## src/rtl/mem_stage_if.sv

```systemverilog
// Data-memory request/stall/done bus between the memory stage (master) and the data memory (slave).
`timescale 1ns/1ps
interface mem_stage_if #(
    parameter int DATA_W = 16
);
    logic [DATA_W-1:0] mem_addr;
    logic [DATA_W-1:0] mem_data_in;
    logic              mem_rd;
    logic              mem_wr;
    logic              mem_stall;
    logic              mem_done;
    logic [DATA_W-1:0] mem_data_out;

    // Handshake: a request (mem_rd/mem_wr) is accepted in a cycle where mem_stall=0;
    // mem_done=1 (same cycle for a hit, later for a miss) ends the access with read data valid.
    modport master (
        output mem_addr, mem_data_in, mem_rd, mem_wr,
        input  mem_stall, mem_done, mem_data_out
    );
    modport slave (
        input  mem_addr, mem_data_in, mem_rd, mem_wr,
        output mem_stall, mem_done, mem_data_out
    );
endinterface

```

## src/rtl/mem_stage.sv

```systemverilog
// Memory stage: EX/MEM register, one-at-a-time load/store sequencer against a
// stalling data memory, and the MEM/WB register feeding writeback.
`timescale 1ns/1ps
module mem_stage #(
    parameter int DATA_W  = 16,
    parameter int REG_W   = 3,
    parameter int TIMEOUT = 64
) (
    input  logic              clk,
    input  logic              rst_n,
    input  logic              ex_valid,
    input  logic [DATA_W-1:0] ex_alu_out,
    input  logic [DATA_W-1:0] ex_wr_data,
    input  logic              ex_mem_rd,
    input  logic              ex_mem_wr,
    input  logic              ex_reg_wr,
    input  logic [REG_W-1:0]  ex_wr_reg,
    input  logic              ex_halt,
    output logic              ex_stall,
    mem_stage_if.master       mbus,
    output logic              wb_valid,
    output logic [DATA_W-1:0] wb_data,
    output logic              wb_reg_wr,
    output logic [REG_W-1:0]  wb_wr_reg,
    output logic              wb_halt,
    output logic              err,
    output logic [1:0]        state_dbg
);
    localparam logic [1:0] S_IDLE  = 2'd0;
    localparam logic [1:0] S_ISSUE = 2'd1;
    localparam logic [1:0] S_WAIT  = 2'd2;
    localparam int CNT_W = $clog2(TIMEOUT + 1);

    logic [1:0]        state_q, state_d;
    logic [CNT_W-1:0]  cnt_q, cnt_d;
    logic              err_q, err_d;

    logic              m_valid_q, m_valid_d;
    logic [DATA_W-1:0] m_alu_out_q, m_alu_out_d;
    logic [DATA_W-1:0] m_wr_data_q, m_wr_data_d;
    logic              m_mem_rd_q, m_mem_rd_d;
    logic              m_mem_wr_q, m_mem_wr_d;
    logic              m_reg_wr_q, m_reg_wr_d;
    logic [REG_W-1:0]  m_wr_reg_q, m_wr_reg_d;
    logic              m_halt_q, m_halt_d;

    logic              wb_valid_q, wb_valid_d;
    logic [DATA_W-1:0] wb_data_q, wb_data_d;
    logic              wb_reg_wr_q, wb_reg_wr_d;
    logic [REG_W-1:0]  wb_wr_reg_q, wb_wr_reg_d;
    logic              wb_halt_q, wb_halt_d;

    logic is_store, is_load, m_mem, in_idle, in_issue, in_wait, complete;

    // A valid op with both rd and wr set is handled as a store.
    assign is_store = m_valid_q & m_mem_wr_q;
    assign is_load  = m_valid_q & m_mem_rd_q & ~m_mem_wr_q;
    assign m_mem    = is_store | is_load;
    assign in_idle  = (state_q == S_IDLE);
    assign in_issue = (state_q == S_ISSUE);
    assign in_wait  = (state_q == S_WAIT);
    assign complete = (in_issue & ~mbus.mem_stall & mbus.mem_done) | (in_wait & mbus.mem_done);
    assign ex_stall = m_mem & ~complete;

    assign mbus.mem_addr    = m_valid_q ? m_alu_out_q : '0;
    assign mbus.mem_data_in = m_valid_q ? m_wr_data_q : '0;
    assign mbus.mem_rd      = in_issue & is_load;
    assign mbus.mem_wr      = in_issue & is_store;

    assign wb_valid  = wb_valid_q;
    assign wb_data   = wb_data_q;
    assign wb_reg_wr = wb_valid_q & wb_reg_wr_q;
    assign wb_wr_reg = wb_wr_reg_q;
    assign wb_halt   = wb_valid_q & wb_halt_q;
    assign err       = err_q;
    assign state_dbg = state_q;

    always_comb begin
        state_d     = state_q;
        cnt_d       = cnt_q;
        m_valid_d   = m_valid_q;
        m_alu_out_d = m_alu_out_q;
        m_wr_data_d = m_wr_data_q;
        m_mem_rd_d  = m_mem_rd_q;
        m_mem_wr_d  = m_mem_wr_q;
        m_reg_wr_d  = m_reg_wr_q;
        m_wr_reg_d  = m_wr_reg_q;
        m_halt_d    = m_halt_q;
        if (!ex_stall) begin
            m_valid_d   = ex_valid;
            m_alu_out_d = ex_alu_out;
            m_wr_data_d = ex_wr_data;
            m_mem_rd_d  = ex_mem_rd;
            m_mem_wr_d  = ex_mem_wr;
            m_reg_wr_d  = ex_reg_wr;
            m_wr_reg_d  = ex_wr_reg;
            m_halt_d    = ex_halt;
            state_d     = (ex_valid & (ex_mem_rd | ex_mem_wr)) ? S_ISSUE : S_IDLE;
            cnt_d       = '0;
        end else if (in_issue & ~mbus.mem_stall & ~mbus.mem_done) begin
            state_d = S_WAIT;
            cnt_d   = '0;
        end else if (in_wait & ~mbus.mem_done & (cnt_q != CNT_W'(TIMEOUT))) begin
            cnt_d = cnt_q + 1'b1;
        end

        // Timeout fires on the cycle the counter steps onto TIMEOUT; waiting continues.
        err_d = err_q
              | (m_valid_q & m_mem_rd_q & m_mem_wr_q)
              | (mbus.mem_done & (in_idle | (in_issue & mbus.mem_stall)))
              | (in_wait & ~mbus.mem_done & (cnt_q == CNT_W'(TIMEOUT - 1)));

        wb_valid_d  = (m_valid_q & ~m_mem) | complete;
        wb_data_d   = wb_data_q;
        wb_reg_wr_d = wb_reg_wr_q;
        wb_wr_reg_d = wb_wr_reg_q;
        wb_halt_d   = wb_halt_q;
        if (wb_valid_d) begin
            wb_data_d   = is_load ? mbus.mem_data_out : m_alu_out_q;
            wb_reg_wr_d = m_reg_wr_q & ~is_store;
            wb_wr_reg_d = m_wr_reg_q;
            wb_halt_d   = m_halt_q;
        end
    end

    always_ff @(posedge clk or negedge rst_n) begin
        if (!rst_n) begin
            state_q     <= S_IDLE;
            cnt_q       <= '0;
            err_q       <= 1'b0;
            m_valid_q   <= 1'b0;
            m_alu_out_q <= '0;
            m_wr_data_q <= '0;
            m_mem_rd_q  <= 1'b0;
            m_mem_wr_q  <= 1'b0;
            m_reg_wr_q  <= 1'b0;
            m_wr_reg_q  <= '0;
            m_halt_q    <= 1'b0;
            wb_valid_q  <= 1'b0;
            wb_data_q   <= '0;
            wb_reg_wr_q <= 1'b0;
            wb_wr_reg_q <= '0;
            wb_halt_q   <= 1'b0;
        end else begin
            state_q     <= state_d;
            cnt_q       <= cnt_d;
            err_q       <= err_d;
            m_valid_q   <= m_valid_d;
            m_alu_out_q <= m_alu_out_d;
            m_wr_data_q <= m_wr_data_d;
            m_mem_rd_q  <= m_mem_rd_d;
            m_mem_wr_q  <= m_mem_wr_d;
            m_reg_wr_q  <= m_reg_wr_d;
            m_wr_reg_q  <= m_wr_reg_d;
            m_halt_q    <= m_halt_d;
            wb_valid_q  <= wb_valid_d;
            wb_data_q   <= wb_data_d;
            wb_reg_wr_q <= wb_reg_wr_d;
            wb_wr_reg_q <= wb_wr_reg_d;
            wb_halt_q   <= wb_halt_d;
        end
    end
endmodule

```

## src/flat_wrapper.sv

```systemverilog
// flat-port wrapper written by rule: the top's interface ports become plain ports
module mem_stage_flat 
#(
    parameter int DATA_W  = 16,
    parameter int REG_W   = 3,
    parameter int TIMEOUT = 64
)
  (clk, rst_n, ex_valid, ex_alu_out, ex_wr_data, ex_mem_rd, ex_mem_wr, ex_reg_wr, ex_wr_reg, ex_halt, ex_stall, wb_valid, wb_data, wb_reg_wr, wb_wr_reg, wb_halt, err, state_dbg, mbus_mem_addr, mbus_mem_data_in, mbus_mem_rd, mbus_mem_wr, mbus_mem_stall, mbus_mem_done, mbus_mem_data_out);
  mem_stage_if #(.DATA_W(DATA_W)) mbus_i ();
  input  logic clk;
  input  logic rst_n;
  input  logic ex_valid;
  input  logic [DATA_W-1:0] ex_alu_out;
  input  logic [DATA_W-1:0] ex_wr_data;
  input  logic ex_mem_rd;
  input  logic ex_mem_wr;
  input  logic ex_reg_wr;
  input  logic [REG_W-1:0] ex_wr_reg;
  input  logic ex_halt;
  output logic ex_stall;
  output logic wb_valid;
  output logic [DATA_W-1:0] wb_data;
  output logic wb_reg_wr;
  output logic [REG_W-1:0] wb_wr_reg;
  output logic wb_halt;
  output logic err;
  output logic [1:0] state_dbg;
  output wire logic [$bits(mbus_i.mem_addr)-1:0] mbus_mem_addr;
  output wire logic [$bits(mbus_i.mem_data_in)-1:0] mbus_mem_data_in;
  output wire logic [$bits(mbus_i.mem_rd)-1:0] mbus_mem_rd;
  output wire logic [$bits(mbus_i.mem_wr)-1:0] mbus_mem_wr;
  input wire logic [$bits(mbus_i.mem_stall)-1:0] mbus_mem_stall;
  input wire logic [$bits(mbus_i.mem_done)-1:0] mbus_mem_done;
  input wire logic [$bits(mbus_i.mem_data_out)-1:0] mbus_mem_data_out;
  assign mbus_mem_addr = mbus_i.mem_addr;
  assign mbus_mem_data_in = mbus_i.mem_data_in;
  assign mbus_mem_rd = mbus_i.mem_rd;
  assign mbus_mem_wr = mbus_i.mem_wr;
  assign mbus_i.mem_stall = mbus_mem_stall;
  assign mbus_i.mem_done = mbus_mem_done;
  assign mbus_i.mem_data_out = mbus_mem_data_out;
  mem_stage #(.DATA_W(DATA_W), .REG_W(REG_W), .TIMEOUT(TIMEOUT)) u_core (.clk(clk), .rst_n(rst_n), .ex_valid(ex_valid), .ex_alu_out(ex_alu_out), .ex_wr_data(ex_wr_data), .ex_mem_rd(ex_mem_rd), .ex_mem_wr(ex_mem_wr), .ex_reg_wr(ex_reg_wr), .ex_wr_reg(ex_wr_reg), .ex_halt(ex_halt), .ex_stall(ex_stall), .mbus(mbus_i), .wb_valid(wb_valid), .wb_data(wb_data), .wb_reg_wr(wb_reg_wr), .wb_wr_reg(wb_wr_reg), .wb_halt(wb_halt), .err(err), .state_dbg(state_dbg));
endmodule
```

## config.mk

```make
export PLATFORM = asap7
export DESIGN_NAME = mem_stage_flat
export DESIGN_NICKNAME = d
export VERILOG_FILES = /design/src/rtl/mem_stage_if.sv /design/src/rtl/mem_stage.sv /design/src/flat_wrapper.sv
export SDC_FILE = /design/constraint.sdc
export NUM_CORES = 1
export LEC_CHECK = 0
export BUFFER_PORTS_ARGS = -buffer_cell BUFx2_ASAP7_75t_R
export CORE_MARGIN = 2.5
export CORE_UTILIZATION = 30
export CORNER = TC
export CTS_BUF_LIST = BUFx16f_ASAP7_75t_R
export DETAILED_ROUTE_END_ITERATION = 12
export GPL_TIMING_DRIVEN = 0
export PLACE_DENSITY = 0.56
export SETUP_SLACK_MARGIN = 10.0
export SLEW_MARGIN = 20
export SYNTH_ARGS = -nofsm -noshare
export SYNTH_HDL_FRONTEND = slang
export SYNTH_SLANG_ARGS = --single-unit
export TNS_END_PERCENT = 1
```

## constraint.sdc

```tcl
# times in ps, capacitances in fF
create_clock -name clk -period 315 [get_ports clk]
set_clock_uncertainty 20 [all_clocks]
set_input_delay 63 -clock clk [delete_from_list [all_inputs] [get_ports clk]]
set_output_delay 63 -clock clk [all_outputs]
set_load 5 [all_outputs]
```

==> impl_metrics.tcl, run 1 <==
set metrics [dict create \
    m3_length_um 665 \
    synth.ff_latch_count 72 \
    fmax_mhz 2913 \
    synth.most_common_cell "DFFASRHQNx1" \
    grt_start_max_net_pins 26 \
    dr.pass1.iters 2 \
    ys_types 29 \
    power_density_mw_per_mm2 27090 \
    track_usage 0.05496 \
    reg2reg_slack_ps -6 \
    instances_no_fill 711 \
    start_util 0.3069 \
    status "finished with violations" \
    use_m3 0.09551 \
    synth_cells 397 \
    die_y_um 18.49 \
    dieArea_um2 341.9 \
    slew_headroom 0.7391 \
    drt_wl_total_um 1553 \
    worst_slew_pin_slew_ps 83.50 \
    grt_pass1_vias 3983 \
    critPathLaunchType "flip-flop" \
    synthArstFlopShare 1.000 \
    pin_count 120 \
    htreeDepth 3 \
    drv_slew 0 \
    die_x_um 18.49 \
    crit_start "u_core.state_dbg[0]$_DFFE_PN0P_" \
    ant_nets 0 \
    cts_tree "built" \
    grt_pass1_wl_um 2305 \
    gp_congestion 0.5314 \
    rsz0062_at_grt "yes" \
    setup_viol 2 \
    postLayoutCoreUtil 0.4211 \
    crit_type "reg2out" \
    vias 4178 \
    yosysSeqAreaShare 0.4999 \
    nNetsFinal 668 \
    r2r_start "u_core.state_dbg[0]$_DFFE_PN0P_" \
    avgRoutedWirePerCell_um 2.184 \
    clockBufferDepth 2 \
    core_region_area_um2 177.9 \
    wl_m2_um 573 \
    synth.top_cell.area_share 0.4999 \
    antenna_cells 0 \
    drive_above_1_share 0.3736 \
    synthTopCellsByCount "DFFASRHQNx1 (72), INVx1 (63), AO21x1 (60)" \
    cts.clk_slew.worst_paths_ps 11 \
    critPathArrivalTime_ps 260 \
    hold_slack_ps 3.057 \
    synth_top_area_cell "DFFASRHQNx1" \
    m2_usage 0.1118 \
    cellLeakagePower_nw 54.41 \
    yosysWarnings 1 \
    clkSinkCount 72 \
    syn_area_per_cell_um2 0.1375 \
    post-dp-hpwl_um 1242 \
    r2r_cells 6 \
    synth_flop_cell "DFFASRHQNx1" \
    ctsRootBufferMaster "BUFx16f" \
    m4_usage 0.03066 \
    ir_drop_uv 5013 \
    cts_made_buffers 9 \
    portBuffers 119 \
    min_period_ps 343.3 \
    viasPerCell 5.876 \
    violations "setup timing" \
    drc 0 \
    synth_area_leaders "DFFASRHQNx1 (50%), AO21x1 (9.6%), NOR2x1 (8.3%)" \
    gr-total-overflow 0 \
    max_cap_violations 0 \
    end_kind "output port" \
    initialDrtViolationCount 59 \
    wl_m4_um 170 \
    clk_latency_ps 47 \
    finalCritPeriodShare 1.090 \
    crit_end "ex_stall" \
    row_count 49 \
    hold_viol_final 0 \
    crit_fanout 4 \
    hold_buffers 0 \
    layout_setup_ws_ps -28.31 \
    syn_area_um2 54.60 \
    area_growth_pct 37.20 \
    top_usage_layer "M2" \
    r2r_end "u_core.cnt_q[5]$_DFFE_PN0P_" \
    worstPathRequired_ps 232 \
    hold_class "in2async" \
    dp_cells 687 \
]
[worst min path at each step]
stage,endpoint,startpoint
floorplan,u_core.cnt_q[0]$_DFFE_PN0P_,rst_n
global route,u_core.wb_halt_q$_DFFE_PN0P_,rst_n
CTS,u_core.wb_reg_wr_q$_DFFE_PN0P_,rst_n
global placement,u_core.wb_halt_q$_DFFE_PN0P_,u_core.m_halt_q$_DFFE_PN0N_
detailed placement,u_core.wb_halt_q$_DFFE_PN0P_,u_core.m_halt_q$_DFFE_PN0N_
finish,u_core.wb_reg_wr_q$_DFFE_PN0P_,rst_n
[where the power goes]
group | total [mW] | internal (mW) | switching [mW]
clock network | 0.327 | 0.203 | 0.124
registers | 0.544 | 0.448 | 0.0957
logic | 1.16 | 0.501 | 0.658
total | 2.03 | 1.15 | 0.878
[cells in the final DEF, fill, tap and decap left out, drive strengths merged]
master,instances
OR5,1
NOR3,1
OAI21,5
BUF,164
TIEHI,72
OR2,5
AND4,3
OR3,5
XOR2,2
AO32,1
AO22,1
OA21,41
DFFASRHQN,72
OR4,2
AOI21,18
AND3,24
NAND2,6
NOR2,52
AO21,60
AND2,3
INV,73
OA211,1
AOI211,1
[final cells by class]
| type | count | area (µm²) |
|---|---|---|
| Buffer | 25 | 2.464 |
| Clock buffer | 9 | 2.887 |
| Clock inverter | 7 | 0.4811 |
| Fill cell | 955 | 103.0 |
| Inverter | 66 | 3.018 |
| Multi-Input combinational cell | 232 | 22.35 |
| Sequential cell | 72 | 27.29 |
| Tap cell | 98 | 2.858 |
| Tie cell | 72 | 3.149 |
| Timing Repair Buffer | 130 | 10.41 |
[per-layer routing]
metal / up-vias / part of all wire
M5: 0 / 0.092
M1: 1627 / -
M2: 2238 / 0.37
M3: 228 / 0.43
M7: - / 0
M6: 0 / 0
M4: 85 / 0.11
[critical path, cell delays in order (launching register included)]
cell         delay, ps
DFFASRHQNx1         73
INVx4               13
AND3x4              27
OA21x2              27
OR2x6               29
INVx5                9
BUFx12f             16
BUFx12f             16
[stage by stage]
stage	setup slack (ps)	setup TNS [ps]	total power [mW]	instance area, µm²
5_1_grt	-35.34	-62.99	2.118	74.91
6_report	-28.31	-34.39	2.030	74.91
3_3_place_gp	-31.15	-31.15	1.653	69.47
2_1_floorplan	5.149	0	1.405	57.94
4_1_cts	-30.44	-37.25	2.046	74.62
3_5_place_dp	-31.40	-31.40	1.664	70.13
[cell families (layout without fill, tap and decap cells)]
logic type                count (synthesis)  count (layout)  synth area share
xor gates and xnor gates                  2               2          0.005874
and+or+nand+nor                         102             102            0.1669
other                                     1              72         0.0008011
AOI/OAI and AO/OA                       128             128            0.2318
buffers and inverters                    92             237           0.09479
DFF                                      72              72            0.4999
[what timing repair did]
action	in CTS	in global routing
resized for setup	19	7
pin swaps	4	2
cloned	0	0
setup buffers	8	1
setup endpoints to repair	37	41
endpoints found under the hold margin	0	0
Note: power is estimated with default switching activity, not from simulation.
==> run 2, diff against run 1 <==
Settings changed: ABC_AREA from default to 1.
==> impl_metrics.tcl, run 2 <==
set metrics [dict create \
    pin_count 120 \
    htreeDepth 3 \
    crit_path_frequent_cell "BUFx6f" \
    p_clk_frac 0.150 \
    slowest_delay_ps 58 \
    synth.most_common_cell "DFFASRHQNx1" \
    clkSinkCount 72 \
    dr.pass1.iters 2 \
    rsz0062_at_grt "yes" \
    ctsRootBufferMaster "BUFx16f" \
    hold_viol_final 0 \
    synth_area_leaders "DFFASRHQNx1 (48%), OAI21x1 (10%), NOR2x1 (9.9%)" \
    power_density_mw_per_mm2 27180 \
    antenna_cells 0 \
    yosysSeqAreaShare 0.4836 \
    drive_above_1_share 0.3492 \
    worstPathRequired_ps 232 \
    internal_power_mw 1.145 \
    final_common_cell "BUFx2" \
    drv_slew 0 \
    ys_types 26 \
    synth.top_cell.area_share 0.4836 \
    cts_tree "built" \
    area_growth_pct 38.83 \
    cp_top_family "buffers and inverters" \
    start_util 0.3060 \
    cts_made_buffers 9 \
    slew_headroom 0.7809 \
    drt_wl_total_um 1502 \
    power.total_mw 2.130 \
    path_cells "BUFx6f -> BUFx6f -> AOI21x1 -> NAND2x2 -> BUFx6f -> INVx6 -> BUFx4f" \
    p_comb_frac 0.590 \
    worst-path-buf-inv 5 \
    p_seq_frac 0.261 \
    initialDrtViolationCount 51 \
    grt_pass1_vias 4064 \
    syn_area_um2 56.44 \
    core_region_area_um2 184.4 \
    avgRoutedWirePerCell_um 2.115 \
    r2r_start "u_core.m_valid_q$_DFFE_PN0N_" \
    die_x_um 18.72 \
    ir_drop_uv 5546 \
    violations "setup timing" \
    drc 0 \
    synth_cells 381 \
    cpMaxStageDelayCell "DFFASRHQNx1" \
    finalSetupTns_ps -52.07 \
    synth.ff_latch_count 72 \
    end_kind "output port" \
    row_count 50 \
    layout_common_cells "BUFx2 (98), DFFASRHQNx1 (72), TIEHIx1 (72), NOR2x1 (63), NAND2x1 (60)" \
    syn_area_per_cell_um2 0.1481 \
    nNetsFinal 665 \
    post-dp-hpwl_um 1208 \
    min_period_ps 325.6 \
    synthArstFlopShare 1.000 \
    gp_congestion 0.5502 \
    viasPerCell 5.711 \
    worst_slew_pin_slew_ps 70.12 \
    clk_latency_ps 47 \
    synthTopCellsByCount "DFFASRHQNx1 (72), NOR2x1 (64), NAND2x1 (61)" \
    grt_start_max_net_pins 36 \
    crit_start "u_core.m_valid_q$_DFFE_PN0N_" \
    portBuffers 119 \
    track_usage 0.05333 \
    fmax_mhz 3071 \
    filler_cell_count 983 \
    cellLeakagePower_nw 55.79 \
    layout_setup_ws_ps -10.64 \
    finalCritPeriodShare 1.034 \
    max_cap_violations 0 \
    die_y_um 18.72 \
    dieArea_um2 350.3 \
    hold_class "in2async" \
    synth_top_area_cell "DFFASRHQNx1" \
    switching_power_uw 984.4 \
    critPathArrivalTime_ps 243 \
    setup_viol 13 \
    cts.clk_slew.worst_paths_ps 10 \
    crit_fanout 7 \
    status "finished with violations" \
    grt_pass1_wl_um 2273 \
    swShare 0.4622 \
    synth_flop_cell "DFFASRHQNx1" \
    gr-total-overflow 0 \
    yosysWarnings 1 \
    critPathLaunchType "flip-flop" \
    vias 4055 \
    ant_nets 0 \
    crit_type "reg2out" \
    clockBufferDepth 2 \
]
[run 2: cell types whose count changed after synthesis, moves of 12 or more]
| cell | previous run | this run |
|---|---|---|
| INVx1 | 63 | 37 |
| AND3x1 | 23 | 6 |
| AO21x1 | 60 | 9 |
| NAND2x1 | 6 | 61 |
| OAI21x1 | 5 | 49 |
| NOR2x1 | 52 | 64 |
| OA21x2 | 41 | 17 |
[run 2: worst paths after layout]
path | endpoint | slack, ps | cells past startpoint
worst min register to register | u_core.wb_wr_reg[2]$_DFFE_PN0P_ | 36 | 1
worst max register to register | u_core.wb_data[13]$_DFFE_PN0P_ | -4 | 11
max in group asynchronous | u_core.m_wr_data_q[4]$_DFFE_PN0N_ | 197 | 3
min in group clk | u_core.state_dbg[0]$_DFFE_PN0P_ | 17 | 3
worst min-delay path | u_core.wb_wr_reg[2]$_DFFE_PN0P_ | 16 | 2
worst max-delay path | ex_stall | -11 | 7
[run 2: per-stage QoR]
| step | hold WS, ps | cell area (µm²) | util | setup slack [ps] | cells |
|---|---|---|---|---|---|
| after detailed placement | 36.60 | 71.85 | 0.3896 | -54.92 | 673 |
| final | 15.65 | 78.35 | 0.4248 | -10.64 | 710 |
| after global placement | 36.33 | 71.19 | 0.3860 | -52.48 | 671 |
| after CTS | 13.85 | 77.78 | 0.4217 | -13.01 | 708 |
| after global routing | 13.40 | 78.35 | 0.4248 | -19.21 | 710 |
| after floorplan | 21.84 | 59.60 | - | -17.99 | 452 |
[run 2: worst register-to-register path, stage by stage (launching register included)]
cell and delay (ps):
DFFASRHQNx1 58, BUFx6f 24, BUFx6f 21, AOI21x1 26, BUFx3 24, BUFx3 17
INVx2 11, NAND2x2 15, NAND2x2 14, BUFx6f 27, BUFx12f 26, AOI21x1 15
[run 2: timing repair]
item | 4_1_cts | 5_1_grt
setup endpoints to repair | 94 | 54
pin swaps | 4 | 2
hold buffers | 1 | 0
hold endpoints to repair | 13 | 0
setup buffers | 18 | 2
gates resized for setup | 40 | 18
[run 2: layout make-up]
class | count | area, µm² | area share
flip-flops and latches | 72 | 27.29 | 0.3483
inverters | 40 | 1.997 | 0.02549
clock inverters | 7 | 0.3937 | 0.005024
tie cells | 72 | 3.149 | 0.04019
multi-input cells | 247 | 25.28 | 0.3227
repair buffers | 142 | 11.69 | 0.1492
plain buffers | 21 | 2.741 | 0.03498
clock buffers | 9 | 2.887 | 0.03684
well taps | 100 | 2.916 | 0.03722
[run 2: logic make-up (layout without fill, tap and decap cells)]
| family | count (synthesis) | after routing | share of synthesized area |
|---|---|---|---|
| simple gates | 148 | 148 | 0.2464 |
| xor+xnor | 3 | 3 | 0.008525 |
| compound gates | 96 | 96 | 0.1909 |
| flops | 72 | 72 | 0.4836 |
| buf+inv | 61 | 219 | 0.06975 |
| other cells | 1 | 72 | 0.0007750 |
[run 2: power by group through the flow]
| stage | logic (mW) | clock network [mW] | registers (mW) |
|---|---|---|---|
| after floorplan | 0.903 | 0 | 0.548 |
| after CTS | 1.25 | 0.323 | 0.556 |
| after global routing | 1.33 | 0.333 | 0.564 |
| after detailed placement | 1.15 | 0 | 0.564 |
| final | 1.26 | 0.319 | 0.555 |
| after global placement | 1.14 | 0 | 0.563 |
[run 2: metal layers]
metal | GRT usage | vias up | wire length, µm
M1 | - | 1576 | -
M2 | 0.1069 | 2187 | 555
M3 | 0.09311 | 204 | 632
M4 | 0.03013 | 88 | 164
M5 | 0.03524 | 0 | 151
M6 | 0 | 0 | 0
M7 | 0 | - | 0
==> run 3, diff against run 2 <==
--- a/config.mk
+++ b/config.mk
@@ -8,4 +8,5 @@
 export ABC_AREA = 1
 export BUFFER_PORTS_ARGS = -buffer_cell BUFx2_ASAP7_75t_R
+export CORE_ASPECT_RATIO = 0.6
 export CORE_MARGIN = 2.5
 export CORE_UTILIZATION = 30
@@ -14,5 +15,4 @@
 export DETAILED_ROUTE_END_ITERATION = 12
 export GPL_TIMING_DRIVEN = 0
-export PLACE_DENSITY = 0.56
 export SETUP_SLACK_MARGIN = 10.0
 export SLEW_MARGIN = 20
--- a/constraint.sdc
+++ b/constraint.sdc
@@ -4,3 +4,3 @@
 set_input_delay 63 -clock clk [delete_from_list [all_inputs] [get_ports clk]]
 set_output_delay 63 -clock clk [all_outputs]
-set_load 5 [all_outputs]
+set_load 2 [all_outputs]
==> impl_metrics.tcl, run 3 (synthesis gave the netlist of run 2 again) <==
set metrics [dict create \
    status "finished with violations" \
    violations "setup timing" \
    power_density_mw_per_mm2 25780 \
    drt_wl_total_um 1504 \
    gr-total-overflow 0 \
    crit_fanout 3 \
    post-dp-hpwl_um 1239 \
    cts.clk_slew.worst_paths_ps 11 \
    die_y_um 15.62 \
    gp_congestion 0.5367 \
    layout_common_cells "BUFx2 (100), DFFASRHQNx1 (72), TIEHIx1 (72), NOR2x1 (61), NAND2x1 (61)" \
    rsz0062_at_grt "yes" \
    antenna_cells 0 \
    dp_cells 649 \
    grt_pass1_vias 3960 \
    area_growth_pct 37.38 \
    ir_drop_uv 6623 \
    initialDrtViolationCount 46 \
    ctsRootBufferMaster "BUFx16f" \
    filler_cell_count 916 \
    min_period_ps 332.9 \
    cts_tree "built" \
    ant_nets 0 \
    r2r_start "u_core.state_dbg[0]$_DFFE_PN0P_" \
    seq_area_um2 27.29 \
    critPathLaunchType "flip-flop" \
    reg2reg_slack_ps 3 \
    fmax_mhz 3004 \
    clk_latency_ps 48 \
    grt_start_max_net_pins 28 \
    setup_viol 3 \
    dr.pass1.iters 4 \
    final_area_um2 77.54 \
    finalCritPeriodShare 1.057 \
    hold_viol_final 0 \
    start_util 0.3115 \
    postLayoutCoreUtil 0.4280 \
    clockBufferDepth 2 \
    final_common_cell "BUFx2" \
    end_kind "output port" \
    worst_slew_pin_slew_ps 83.74 \
    track_usage 0.05213 \
    drc 0 \
    drive_above_1_share 0.3411 \
    drv_slew 0 \
    core_region_area_um2 181.2 \
    cts_made_buffers 9 \
    grt_pass1_wl_um 2271 \
    cellLeakagePower_nw 55.80 \
    nNetsFinal 659 \
    vias 4080 \
    portBuffers 119 \
    dieArea_um2 354.8 \
    r2r_cells 9 \
    critPathArrivalTime_ps 250 \
    hold_slack_ps 1.691 \
    clkSinkCount 72 \
    max_cap_violations 0 \
    htreeDepth 3 \
    pin_count 120 \
    die_x_um 22.71 \
    slew_headroom 0.7383 \
    instances_no_fill 680 \
    hold_class "in2async" \
    viasPerCell 6.000 \
    row_count 38 \
    avgRoutedWirePerCell_um 2.212 \
    worstPathRequired_ps 232 \
    crit_type "reg2out" \
    postPlaceCellArea_um2 71.09 \
    r2r_end "u_core.wb_data[15]$_DFFE_PN0P_" \
    layout_setup_ws_ps -17.91 \
    multi_input_area_um2 25.34 \
]
## run 3: cell count changes in the layout (fill, tap and decap cells not counted), moves of 3 or more
cell,change
BUFx4f,-4
INVx2,-4
BUFx3,-7
BUFx12f,+3
## run 3: repair_timing
action                     CTS  global route
setup endpoints to repair   94            78
setup buffers               14             1
resized for setup           38            20
pin swaps                    3             1
hold buffers                 0             0
## run 3: per-stage QoR
step	setup WS (ps)	power [mW]	TNS (ps)
after floorplan	-7.020	1.311	-7.020
after global placement	-48.86	1.564	-796.0
after detailed placement	-51.93	1.575	-1018
after CTS	-21.29	1.982	-67.46
after global routing	-26.57	2.090	-115.8
final	-17.91	1.999	-45.46
## run 3: where the power goes
group	switching, mW	total [mW]	internal (mW)
Combinational	0.623	1.11	0.491
Clock	0.122	0.325	0.203
Sequential	0.108	0.560	0.452
## run 3: area by class of cell
class                      count  area share
sequential                    72      0.3520
buffer                        21     0.03949
clock inverter                 7    0.006205
multi-input combinational    247      0.3268
inverter                      40     0.02426
timing repair buffer         136      0.1448
clock buffer                   9     0.03723
tie                           72     0.04062
tap                           76     0.02858
## run 3: worst max path at each step
stage | from | cells after the start | to
4_1_cts | u_core.state_dbg[0]$_DFFE_PN0P_ | 7 | ex_stall
3_3_place_gp | u_core.state_dbg[0]$_DFFE_PN0P_ | 7 | ex_stall
5_1_grt | u_core.state_dbg[0]$_DFFE_PN0P_ | 7 | ex_stall
6_report | u_core.state_dbg[0]$_DFFE_PN0P_ | 7 | ex_stall
3_5_place_dp | u_core.state_dbg[0]$_DFFE_PN0P_ | 7 | ex_stall
2_1_floorplan | u_core.state_dbg[0]$_DFFE_PN0P_ | 6 | ex_stall
## run 3: critical path, cell delays in order, from the launching register on
cell         delay, ps
DFFASRHQNx1         71
BUFx3               30
NOR3x1              18
OAI21x1             19
NAND2x2             18
BUFx6f              22
INVx5                7
BUFx6f              16
## run 3: layer usage
metal | wire, µm | vias to the layer above | track usage
M6 | 0 | 0 | 0
M1 | - | 1564 | -
M2 | 573 | 2180 | 0.1104
M3 | 572 | 240 | 0.08090
M7 | 0 | - | 0
M5 | 150 | 0 | 0.03366
M4 | 207 | 96 | 0.03687
